--- src/rtl/hex_scan_driver.sv ---
`default_nettype none
// +----------------------------------------------------------------------+
// | Module      : hex_scan_driver                                        |
// | Description : Time-multiplexed driver for eight seven-segment digits.|
// |               Snapshots all eight patterns once per frame and scans  |
// |               them onto one shared segment bus with active-low       |
// |               digit enables.                                         |
// | Option      : HEX_SCAN_BLANK_EN - when defined, every digit slot     |
// |               starts with BLANK_CYCLES of all-off (anti-ghosting).   |
// | Revision    : 1.0 - initial release                                  |
// +----------------------------------------------------------------------+
module hex_scan_driver #(
  parameter int CLK_DIV      = 50000,
  parameter int BLANK_CYCLES = 16
) (
  input  logic        clk_i,
  input  logic        rst_i,
  input  logic        enable_i,
  input  logic [31:0] hex0_i,
  input  logic [31:0] hex1_i,
  input  logic [31:0] hex2_i,
  input  logic [31:0] hex3_i,
  input  logic [31:0] hex4_i,
  input  logic [31:0] hex5_i,
  input  logic [31:0] hex6_i,
  input  logic [31:0] hex7_i,
  output logic [6:0]  seg_o,
  output logic [7:0]  an_o,
  output logic [2:0]  digit_idx_o,
  output logic        frame_done_o
);

  localparam int            CW       = (CLK_DIV > 1) ? $clog2(CLK_DIV) : 1;
  localparam logic [CW-1:0] CNT_LAST = CW'(CLK_DIV - 1);
  localparam logic [6:0]    SEG_OFF  = 7'h7F;
  localparam logic [7:0]    AN_OFF   = 8'hFF;

  typedef enum logic [1:0] {
    S_IDLE  = 2'd0,
    S_BLANK = 2'd1,
    S_SHOW  = 2'd2
  } state_e;

`ifdef HEX_SCAN_BLANK_EN
  localparam logic [CW-1:0] BLANK_LAST = CW'(BLANK_CYCLES - 1);
  // Every slot opens with the all-off interval.
  localparam state_e        SLOT_FIRST = S_BLANK;
`else
  // Without blanking a slot is pure SHOW and digits switch back-to-back.
  localparam state_e        SLOT_FIRST = S_SHOW;
`endif

  // Only the low seven bits of each processor register carry segment data.
  logic [6:0] hex_w [8];
  assign hex_w[0] = hex0_i[6:0];
  assign hex_w[1] = hex1_i[6:0];
  assign hex_w[2] = hex2_i[6:0];
  assign hex_w[3] = hex3_i[6:0];
  assign hex_w[4] = hex4_i[6:0];
  assign hex_w[5] = hex5_i[6:0];
  assign hex_w[6] = hex6_i[6:0];
  assign hex_w[7] = hex7_i[6:0];

  logic unused_hex_hi;
  assign unused_hex_hi = ^{hex0_i[31:7], hex1_i[31:7], hex2_i[31:7], hex3_i[31:7],
                           hex4_i[31:7], hex5_i[31:7], hex6_i[31:7], hex7_i[31:7]};

  state_e        state_q, state_d;
  logic [CW-1:0] cnt_q, cnt_d;
  logic [2:0]    idx_q, idx_d;
  logic [6:0]    snap_q [8];
  logic [6:0]    snap_d [8];
  logic          load_snap;
  logic          frame_done_d;
  logic [6:0]    seg_d;
  logic [7:0]    an_d;

  // Next-state logic: slot counter, digit index, snapshot capture and
  // the output values that the next state will present.
  always_comb begin
    state_d      = state_q;
    cnt_d        = cnt_q;
    idx_d        = idx_q;
    frame_done_d = 1'b0;
    load_snap    = 1'b0;

    if (!enable_i) begin
      state_d = S_IDLE;
      cnt_d   = '0;
      idx_d   = 3'd0;
    end else begin
      case (state_q)
        S_IDLE: begin
          // Fresh start always begins at digit 0 with a new snapshot.
          state_d   = SLOT_FIRST;
          cnt_d     = '0;
          idx_d     = 3'd0;
          load_snap = 1'b1;
        end
        default: begin
          if (cnt_q == CNT_LAST) begin
            state_d = SLOT_FIRST;
            cnt_d   = '0;
            idx_d   = idx_q + 3'd1;
            if (idx_q == 3'd7) begin
              // Frame boundary: the only point where new patterns are taken.
              frame_done_d = 1'b1;
              load_snap    = 1'b1;
            end
          end else begin
            cnt_d = cnt_q + CW'(1);
`ifdef HEX_SCAN_BLANK_EN
            if ((state_q == S_BLANK) && (cnt_q == BLANK_LAST)) begin
              state_d = S_SHOW;
            end
`endif
          end
        end
      endcase
    end

    for (int i = 0; i < 8; i++) begin
      snap_d[i] = load_snap ? hex_w[i] : snap_q[i];
    end

    if (state_d == S_SHOW) begin
      an_d  = ~(8'd1 << idx_d);
      seg_d = snap_d[idx_d];
    end else begin
      an_d  = AN_OFF;
      seg_d = SEG_OFF;
    end
  end

  // State, counters, snapshot and registered outputs.
  always_ff @(posedge clk_i or posedge rst_i) begin
    if (rst_i) begin
      state_q      <= S_IDLE;
      cnt_q        <= '0;
      idx_q        <= 3'd0;
      for (int i = 0; i < 8; i++) begin
        snap_q[i] <= SEG_OFF;
      end
      seg_o        <= SEG_OFF;
      an_o         <= AN_OFF;
      digit_idx_o  <= 3'd0;
      frame_done_o <= 1'b0;
    end else begin
      state_q      <= state_d;
      cnt_q        <= cnt_d;
      idx_q        <= idx_d;
      for (int i = 0; i < 8; i++) begin
        snap_q[i] <= snap_d[i];
      end
      seg_o        <= seg_d;
      an_o         <= an_d;
      digit_idx_o  <= idx_d;
      frame_done_o <= frame_done_d;
    end
  end

endmodule
`default_nettype wire

--- config.mk ---
export PLATFORM = ihp-sg13g2
export DESIGN_NAME = hex_scan_driver
export DESIGN_NICKNAME = d
export VERILOG_FILES = /design/src/rtl/hex_scan_driver.sv
export SDC_FILE = /design/constraint.sdc
export NUM_CORES = 1
export LEC_CHECK = 0
export BUFFER_PORTS_ARGS = -buffer_cell sg13g2_buf_2
export CORE_MARGIN = 24
export CORE_UTILIZATION = 51
export CTS_BUF_LIST = sg13g2_buf_16
export DETAILED_ROUTE_END_ITERATION = 8
export PLACE_DENSITY = 0.95
export SKIP_LAST_GASP = 1
export SYNTH_ARGS = -nofsm -noshare
export SYNTH_HDL_FRONTEND = slang
export SYNTH_SLANG_ARGS = --single-unit
export TNS_END_PERCENT = 1
--- constraint.sdc ---
create_clock -name clk_i -period 6.8 [get_ports clk_i]
set_input_delay 1.36 -clock clk_i [delete_from_list [all_inputs] [get_ports clk_i]]
set_output_delay 1.36 -clock clk_i [all_outputs]
set_load 0.1 [all_outputs]
# Yosys cells after proc, flatten, opt, wreduce, memory -nomap -nowiden
# Cells that the tools add are included.
# op_classes
addsub,2
order_cmp,1
n_eq_ne,3
shift,1
n_mux,28
bitwise,2
reduce_logical,1
# ops
cell,count
$mux 7,11
$mux 16,3
$bmux 7 s3,1
$add 16x1->16 const B,1
$eq 16x16->1 const B,1
$mux 3,3
$mux 8,1
$not 8->8,1
$shl 1x3->8 const A,1
$mux 1,6
$mux 2,3
$ge 4x4->1 const B,1
$not 3->4,1
$add 3x1->3 const B,1
$eq 3x3->1 const B,1
$eq 2x2->1 const B,1
$logic_not 2->1,1
# totals
register_bits,93
output_inout_bits,19
word_cells,52

# Depth between registers and ports, before layout
# Gate-level depths: netlist (run 1).
# logic_depth
ltp_word,10
depth_mapped,12
mapped_depth_nobuf,7

# Worst setup path before layout (run 1)
# Ideal clock, no wire load.
# synth_path
kind,input to register
start,in enable_i
end,reg seg_o[3]
arrival_time_ps,2485
slack_ps,4187
path_stages,10
n_path_buf,4
cell_sequence,buf_2 nand4_1 buf_1 nor3_1 buf_2 buf_2 mux2_1 a21oi_1 nand3_1 o21ai_1
# synth_via
elab_chain_len,6
elab_cells_between_ends,17
cone_classes,1 x eq/ne; 15 x mux; 1 x bitwise
# synth_lines
item,line_no,source
"start, declared",18,"input logic enable_i,"
$mux 1 / $mux 3 (equally long branches),87,if (!enable_i) begin
$mux 7 / $not 3->4 (equally long branches),"123, 128",
$bmux 7 s3,128,seg_d = snap_d[idx_d];
$mux 7 (implied by the code) (2 in a row),128,
$mux 7 (*),126,if (state_d == S_SHOW) begin
"end signal, assigned",155,seg_o <= seg_d;
"end, declared",27,"output logic [6:0] seg_o,"
# Mark *: on every way between the ends. The rest lies on a longest branch, timed or not. The select of a mux whose other input is x is not followed.

# Worst setup path after layout (run 1)
# layout_path
start,in enable_i
end,reg snap_q[34] (netlist bit)
# layout_via
elab_chain_len,2
# layout_lines
item,line_no,source
$mux 1,87,
$mux 7,123,snap_d[i] = load_snap ? hex_w[i] : snap_q[i];
"end signal, assigned by index",153,snap_q[i] <= snap_d[i];
"end, declared",71,logic [6:0] snap_q [8];
# No other way between the ends.

==> results of run 1 <==
[worst max-delay path, delay by kind of cell]
kind	cells	cell delay [ns]
compound gates	1	0.07
buf+inv	6	1.06
simple gates	4	1.09
[logic make-up (layout without fill, tap and decap cells)]
kind of cell,Yosys count,count (layout),share of synthesized area
multiplexers,10,10,0.02057
AO/OA/AOI/OAI,115,115,0.1230
XOR/XNOR,18,18,0.02962
buffers and inverters,95,207,0.07569
flip-flops,93,93,0.5165
AND/OR/NAND/NOR,236,236,0.2347
[routing by layer]
metal	wire length, um	GRT usage	vias up
Metal5	43	0	-
Metal3	8121	0.1206	283
Metal1	-	-	2203
Metal4	1735	0.005695	6
Metal2	10180	0.2248	2167
[layout make-up]
type / count / area [um^2]
sequential: 93 / 4556
fill: 838 / 6565
timing repair buffer: 132 / 1098
inverter: 55 / 299.4
clock inverter: 3 / 16.33
multi-input combinational: 379 / 3598
clock buffer: 17 / 771.1
[through the flow]
step | cells | util | area [um^2]
floorplan | 567 | - | 8822
global placement | 659 | 0.5650 | 9551
detailed placement | 659 | 0.5650 | 9551
CTS | 679 | 0.6116 | 10340
global route | 679 | 0.6116 | 10340
finish | 679 | 0.6116 | 10340
[state kept, by name, summed over array words and instances, names as in the netlist]
| register | flops |
|---|---|
| snap_q | 56 |
| cnt_q | 16 |
| an_o | 8 |
| seg_o | 7 |
| idx_q | 3 |
| state_q | 2 |
| frame_done_o | 1 |
[worst max path at each step]
stage                  start                    to  slack [ns]  depth (start not counted)
floorplan              rst_i     an_o[0]$_DFF_PP1_        3.63                          1
global placement    enable_i  snap_q[20]$_DFF_PP1_        3.34                         11
detailed placement  enable_i  snap_q[34]$_DFF_PP1_        3.21                         11
CTS                 enable_i  snap_q[34]$_DFF_PP1_        3.45                         11
global route        enable_i  snap_q[48]$_DFF_PP1_        3.20                         11
finish              enable_i  snap_q[34]$_DFF_PP1_        3.30                         11
[power by group through the flow]
stage,sequential (uW),combinational (uW),clock (uW)
3_3_place_gp,802,101,0
5_1_grt,803,120,547
2_1_floorplan,801,72.2,0
4_1_cts,800,109,529
6_report,800,110,526
3_5_place_dp,804,108,0
[cell usage in the layout (no fill, tap or decap), types with 26 or more instances in the layout]
master and n:
nor2_1 96, dfrbpq_1 93, buf_2 77, a21oi_1 66
inv_1 58, buf_1 55, o21ai_1 37, nor3_1 36
nand2_1 26
==> impl_metrics.yaml, run 1 <==
outcome:
  outcome: "finished, violations left"
  violations: "fanout limit"
synth:
  syn_inst: 567
  synth_top_area_cell: "dfrbpq_1"
  netlist_area_um2: 8822
  synth_commonest_cells: "nor2_1 (96), dfrbpq_1 (93), a21oi_1 (66)"
  syn-num-nets: 826
  synthTopCellsByArea: "dfrbpq_1 (52%), nor2_1 (7.9%), a21oi_1 (6.8%)"
  ys_seq_area_frac: 0.5165
  ys_ff_latch: 93
  yosysWarnings: 1
  yosysUniqueCellTypes: 32
  netlist.area_leader.share: 0.5165
  syn_avg_cell_area_um2: 15.56
  ys.flop_type: "dfrbpq_1"
  synth.most_common_cell: "nor2_1"
cts:
  cts_resized: 0
  cts_root_buf: "buf_16"
  cts_buffer_depth: 2
  worstSkewPairLatency_ns: 0.22
  postCtsSetupBuffers: 0
  cts.clk_slew.worst_paths_ns: 0.02
  cts_max_level: 4
  cts_tree: "done"
  cts_buffers: 17
  clock_sinks: 93
  holdBufCountCts: 0
run:
  cap_violations: 0
power:
  ir_drop_mv: 1.680
  power_density_nw_per_um2: 139.0
  comb_power_share: 0.077
  p_sw_frac: 0.1748
  seqPwrFrac: 0.557
  p_int_uw: 1185
  finalPower_uw: 1437
  p_leak_uw: 0.4811
  p_switching_uw: 251.1
  clockPowerShare: 0.366
sta:
  setup_tns_ns: 0
  finalHoldViolations: 0
  maxSlewHeadroom: 0.8024
  layout_setup_ws_ns: 3.297
  whs_ns: 0.3009
  min_period_ns: 3.503
  final_max_slew_viol_count: 0
  fmax_mhz: 285.4
  setup_viol: 0
  tightest_slew_ns: 0.4955
  finalClockSkew_ns: 0.004087
  drv_fanout: 1
  rsz0062_at_grt: "false"
  post-route-period-util: 0.5152
setup_path:
  path_max_fanout: 8
  critPathMaxStageDelay_ns: 0.39
  required_ns: 6.89
  worstPathCellList: "buf_2, nand4_1, inv_1, nand3_1, nand2_1, buf_1, buf_1, buf_1, buf_1, nor2_1, a21oi_1"
  slowest_stage: "nand3_1"
  r2r_slack_ns: 4.13
  end_kind: "register"
  r2r_cells: 10
  arrival_ns: 3.59
  start_kind: "input pin"
  path_class: "input pin to register"
  cp_common_cell: "buf_1"
  r2r-start: "cnt_q[0]$_DFF_PP0_"
  crit-reg2reg-capture: "snap_q[34]$_DFF_PP1_"
final_layout:
  area_growth_pct: 17.20
  antennaDiodeCount: 0
  fin_nets: 937
  drive_above_1_share: 0.1473
hold_path:
  hp-class: "register to register"
  min_from: "snap_q[13]$_DFF_PP1_"
  hold-path-endpoint: "snap_q[13]$_DFF_PP1_"
  holdPathStages: 2
detailed_routing:
  drtAntennaViolNets: 0
  vias: 4659
  first_pass_iters: 5
  viasPerCell: 6.862
  drt-initial-drc-count: 395
  drt_drc_violations_left: 0
  wl_per_cell_um: 29.57
  wl_um: 20080
global_route:
  antenna_found_initial: 0
  grt_pass1_vias: 4534
  grt_max_degree: 17
  grt_pass1_wl_um: 30630
  grt_usage: 0.08454
  grt-ovfl-total: 0
place:
  gp_congestion: 0.5247
  place_ws_ns: 3.208
  place_hpwl_um: 15200
  io_buffers: 77
die:
  start_util: 0.5219
  rows: 34
  coreArea_um2: 16900
  die_area_um2: 32230
  die_w_um: 179.5
  die_y_um: 179.5
  tap_cells: 0
  ios: 278
(Power assumes the default switching activity.)
==> run 2: changes to the inputs <==
- CORE_UTILIZATION: 51 -> 48
- PLACE_DENSITY: 0.95 -> 0.94
- clock period: 6.8 -> 3.26 ns (I/O delays scaled with it)
==> impl_metrics.yaml, run 2 (synthesized netlist as in run 1, its figures left out) <==
cts:
  cts_buffers: 17
  cts_buffer_depth: 2
  cts_max_level: 4
  postCtsSetupBuffers: 0
  cts_tree: "done"
  clock_sinks: 93
  worstSkewPairLatency_ns: 0.23
  cts_root_buf: "buf_16"
  holdBufCountCts: 0
  cts.clk_slew.worst_paths_ns: 0.02
  cts_resized: 0
hold_path:
  hp-class: "register to register"
  min_from: "snap_q[13]$_DFF_PP1_"
  hold-path-endpoint: "snap_q[13]$_DFF_PP1_"
  holdPathStages: 2
setup_path:
  required_ns: 3.34
  cp_top_family: "buffers and inverters"
  end_kind: "register"
  crit-reg2reg-capture: "snap_q[18]$_DFF_PP1_"
  r2r_cells: 9
  worstPathCellList: "buf_2, nand4_1, inv_1, nand3_1, nand2_1, buf_1, buf_1, buf_1, nor2_1, a21oi_1"
  arrival_ns: 2.47
  r2r-start: "cnt_q[0]$_DFF_PP0_"
  path_class: "input pin to register"
  critPathMaxStageDelay_ns: 0.36
  slowest_stage: "nand4_1"
  start_kind: "input pin"
  path_max_fanout: 8
  critPathBufInv: 5
  cp_common_cell: "buf_1"
  r2r_slack_ns: 0.99
final_layout:
  final_area_um2: 10330
  regMostFlops: "snap_q"
  final_common_cell: "nor2_1"
  largestRegisters: "snap_q: 56 flops, cnt_q: 16 flops, an_o: 8 flops"
  final_cell_mix: "nor2_1 (96), dfrbpq_1 (93), buf_2 (78)"
  largest_reg_flops: 56
  drive_above_1_share: 0.1490
  fin_nets: 936
  multi_input_area_um2: 3598
  final_cell_count_no_fill: 678
  area_growth_pct: 17.13
  fillCellCount: 924
  antennaDiodeCount: 0
  regArea_um2: 4556
global_route:
  grt_pass1_wl_um: 29790
  grt_usage: 0.07813
  metal2_usage: 0.2053
  grt_pass1_vias: 4428
  grt_busiest_layer: "Metal2"
  use_metal4: 0.003333
  grt_use_metal3: 0.1145
  grt-ovfl-total: 0
  grt_max_degree: 17
  antenna_found_initial: 0
detailed_routing:
  vias: 4557
  drtAntennaViolNets: 0
  wl_per_cell_um: 28.76
  viasPerCell: 6.721
  drt_drc_violations_left: 0
  wl_um: 19500
  first_pass_iters: 4
  drt-initial-drc-count: 260
place:
  dp.cells: 658
  gp_congestion: 0.5400
  place_hpwl_um: 14730
  io_buffers: 77
  place_ws_ns: 0.7096
  dpl_cell_area_um2: 9546
die:
  coreArea_um2: 17910
  start_util: 0.4926
  die_w_um: 183.6
  rows: 35
  die_area_um2: 33700
  tap_cells: 0
  die_y_um: 183.6
  ios: 278
sta:
  maxSlewHeadroom: 0.7961
  post-route-period-util: 0.7338
  setup_viol: 0
  final_max_slew_viol_count: 0
  setup_tns_ns: 0
  layout_setup_ws_ns: 0.8678
  drv_fanout: 1
  fmax_mhz: 418.0
  rsz0062_at_grt: "false"
  tightest_slew_ns: 0.5113
  min_period_ns: 2.392
  finalHoldViolations: 0
  finalClockSkew_ns: 0.03365
outcome:
  violations: "fanout limit"
  outcome: "finished, violations left"
power:
  p_leak_uw: 0.5404
  ir_drop_mv: 6.407
  power_density_nw_per_um2: 289.1
run:
  cap_violations: 0
## run 2: changes by cell type in the layout (fill, tap and decap cells not counted), sizes merged
cell  change
buf       -1
## run 2: report_power, final
part	internal, uW	switching, uW
sequential	1640	29.2
clock	754	339
combinational	79.2	147
## run 2: layout make-up
cell class | instances | share of cell area
clock inverter | 3 | 0.001580
multi-input combinational | 379 | 0.3482
sequential | 93 | 0.4409
clock buffer | 17 | 0.07463
timing repair buffer | 131 | 0.1057
inverter | 55 | 0.02897
## run 2: worst min-delay path: cells and delay by family, from the launching register on
family           cells  cell delay (ns)
AO/OA/AOI/OAI        1             0.05
flip-flops           1             0.17
AND/OR/NAND/NOR      1             0.05
## run 2: per-layer routing
metal,wire (um),up-vias,share of wire
Metal5,5,-,0.00026
Metal4,1571,2,0.081
Metal3,8106,270,0.42
Metal2,9817,2083,0.50
Metal1,-,2202,-
## run 2: worst max-delay path by stage
stage,startpoint,to,slack [ns],cells past startpoint
detailed placement,enable_i,snap_q[15]$_DFF_PP1_,0.71,10
finish,enable_i,snap_q[18]$_DFF_PP1_,0.87,10
global placement,enable_i,snap_q[16]$_DFF_PP1_,0.83,10
CTS,enable_i,snap_q[15]$_DFF_PP1_,0.95,10
global route,enable_i,snap_q[18]$_DFF_PP1_,0.69,10
floorplan,rst_i,an_o[0]$_DFF_PP1_,0.80,1
## run 2: metrics by stage
stage | total power, uW | utilization | hold WS, ns
6_report | 2987 | 0.5770 | 0.3035
3_5_place_dp | 1898 | 0.5330 | 0.2933
2_1_floorplan | 1822 | - | 0.2682
3_3_place_gp | 1884 | 0.5330 | 0.2852
4_1_cts | 2995 | 0.5770 | 0.3027
5_1_grt | 3063 | 0.5770 | 0.3192
==> run 3: changes to the inputs <==
- ABC_AREA: unset -> 1
- CORE_UTILIZATION: 48 -> 42
- PLACE_DENSITY: 0.94 -> 0.9
- clock period: 3.26 -> 1.95 ns (I/O delays scaled with it)
==> impl_metrics.yaml, run 3 <==
sta:
  rsz0062_at_grt: "true"
  setup_viol: 0
  finalClockSkew_ns: 0.008074
  whs_ns: 0.2835
  min_period_ns: 1.753
  tightest_slew_ns: 0.2272
  finalHoldViolations: 0
  drv_fanout: 1
  final_max_slew_viol_count: 0
  maxSlewHeadroom: 0.9094
  fmax_mhz: 570.5
  post-route-period-util: 0.8989
cts:
  worstSkewPairLatency_ns: 0.22
  cts_buffer_depth: 2
  cts_root_buf: "buf_16"
  clock_sinks: 93
  cts.clk_slew.worst_paths_ns: 0.02
  holdBufCountCts: 0
  cts_max_level: 4
  cts_buffers: 17
  cts_tree: "done"
final_layout:
  antennaDiodeCount: 0
  area_growth_pct: 20.84
  fin_nets: 927
  final_common_cell: "nand2_1"
  regMostFlops: "snap_q"
  final_cell_mix: "nand2_1 (131), nor2_1 (94), dfrbpq_1 (93)"
  drive_above_1_share: 0.1824
  largest_reg_flops: 56
  largestRegisters: "snap_q: 56 flops, cnt_q: 16 flops, an_o: 8 flops"
detailed_routing:
  first_pass_iters: 4
  drtAntennaViolNets: 0
  drt-initial-drc-count: 261
  viasPerCell: 5.608
  wl_per_cell_um: 24.22
  vias: 3752
  drt_drc_violations_left: 0
  wl_um: 16200
die:
  ios: 278
  die_area_um2: 34830
  start_util: 0.4291
  coreArea_um2: 18810
  rows: 36
  tap_cells: 0
  die_w_um: 186.6
  die_y_um: 186.6
outcome:
  violations: "fanout limit"
  outcome: "finished, violations left"
place:
  io_buffers: 77
  place_hpwl_um: 12600
  gp_congestion: 0.5091
global_route:
  grt_max_degree: 17
  grt_pass1_vias: 3733
  grt_pass1_wl_um: 24010
  grt_usage: 0.06265
  antenna_found_initial: 0
  grt-ovfl-total: 0
synth:
  syn_avg_cell_area_um2: 15.23
  ys_ff_latch: 93
  syn_inst: 530
  synth_commonest_cells: "nand2_1 (131), nor2_1 (95), dfrbpq_1 (93)"
  yosysWarnings: 1
  synth.most_common_cell: "nand2_1"
  synth_top_area_cell: "dfrbpq_1"
  netlist.area_leader.share: 0.5644
  ys_seq_area_frac: 0.5644
  netlist_area_um2: 8072
  synthTopCellsByArea: "dfrbpq_1 (56%), nand2_1 (12%), nor2_1 (8.5%)"
  ys.flop_type: "dfrbpq_1"
  syn-num-nets: 789
  yosysUniqueCellTypes: 23
power:
  ir_drop_mv: 8.421
  finalPower_uw: 4933
  power_density_nw_per_um2: 505.7
  p_leak_uw: 0.6299
setup_path:
  required_ns: 2.04
  end_kind: "register"
  start_kind: "register"
  path_max_fanout: 7
  arrival_ns: 1.84
  path_class: "register to register"
run:
  cap_violations: 0
hold_path:
  hp-class: "register to register"
[run 3: cell count changes in the layout (fill, tap and decap cells not counted), sizes merged, moves of 11 or more]
| cell | previous run | this run |
|---|---|---|
| xnor2 | 11 | 0 |
| a21oi | 68 | 6 |
| nand3 | 19 | 45 |
| nand2 | 27 | 135 |
| nor3 | 38 | 16 |
| nand4 | 19 | 0 |
[run 3: worst max-delay path: stages (launching register included)]
cell and delay, ns:
dfrbpq_1 0.20, inv_1 0.07, nor3_1 0.18, nand3_1 0.15
nor2b_2 0.09, nand3_1 0.11, nand2_2 0.10, nand2_2 0.08
buf_2 0.13, buf_2 0.13, nand2_1 0.07, nand3_1 0.11
nand2_1 0.08, nor2_1 0.04, nand2_1 0.04, nand2_1 0.05
[run 3: cells by family after synthesis]
family / synth area share
compound gates: 0.04158
flops: 0.5644
buf+inv: 0.07755
simple gates: 0.3165
[run 3: area by class of cell]
| class | count | area, um^2 |
|---|---|---|
| clock buffer | 17 | 771.1 |
| timing repair buffer | 139 | 1170 |
| multi-input combinational | 355 | 2894 |
| sequential | 93 | 4556 |
| inverter | 62 | 346.6 |
| fill | 1026 | 9057 |
| clock inverter | 3 | 16.33 |
[run 3: path summary, 6_finish.rpt]
kind                                startpoint  depth (start not counted)              endpoint  slack [ns]
setup reg to reg           cnt_q[14]$_DFF_PP0_                         15    seg_o[4]$_DFF_PP1_        0.20
max in group asynchronous                rst_i                          4  snap_q[49]$_DFF_PP1_        0.93
setup / recovery           cnt_q[14]$_DFF_PP0_                         15    seg_o[4]$_DFF_PP1_        0.20
hold reg to reg             cnt_q[0]$_DFF_PP0_                          1    cnt_q[0]$_DFF_PP0_        0.28
hold / removal              cnt_q[0]$_DFF_PP0_                          1    cnt_q[0]$_DFF_PP0_        0.28
min in group asynchronous                rst_i                          2  snap_q[48]$_DFF_PP1_        0.46
[run 3: per-stage QoR]
step | area (um^2) | TNS (ns) | instances | utilization | setup slack [ns]
final | 9754 | 0 | 669 | 0.5185 | 0.1971
after global placement | 8869 | 0 | 639 | 0.4715 | 0.1457
after detailed placement | 8869 | 0 | 639 | 0.4715 | 0.1383
after global routing | 9754 | -0.01289 | 669 | 0.5185 | -0.01289
after floorplan | 8074 | 0 | 530 | - | 0.3580
after CTS | 9656 | 0 | 659 | 0.5133 | 0.1007
[run 3: layer usage]
layer	up-vias	global-route usage	wire length, um	share of wire
Metal1	2005	-	-	-
Metal2	1666	0.1585	8612	0.53
Metal3	81	0.09880	7155	0.44
Metal4	0	0	433	0.027
Metal5	-	0	0	0
[run 3: timing repair]
action,CTS,global route
setup endpoints to repair,0,7
setup buffers,0,10
gates resized for setup,0,12
[run 3: power by group]
group          internal, uW  switching (uW)
sequential             2770            27.1
combinational           112             214
clock                  1260             552
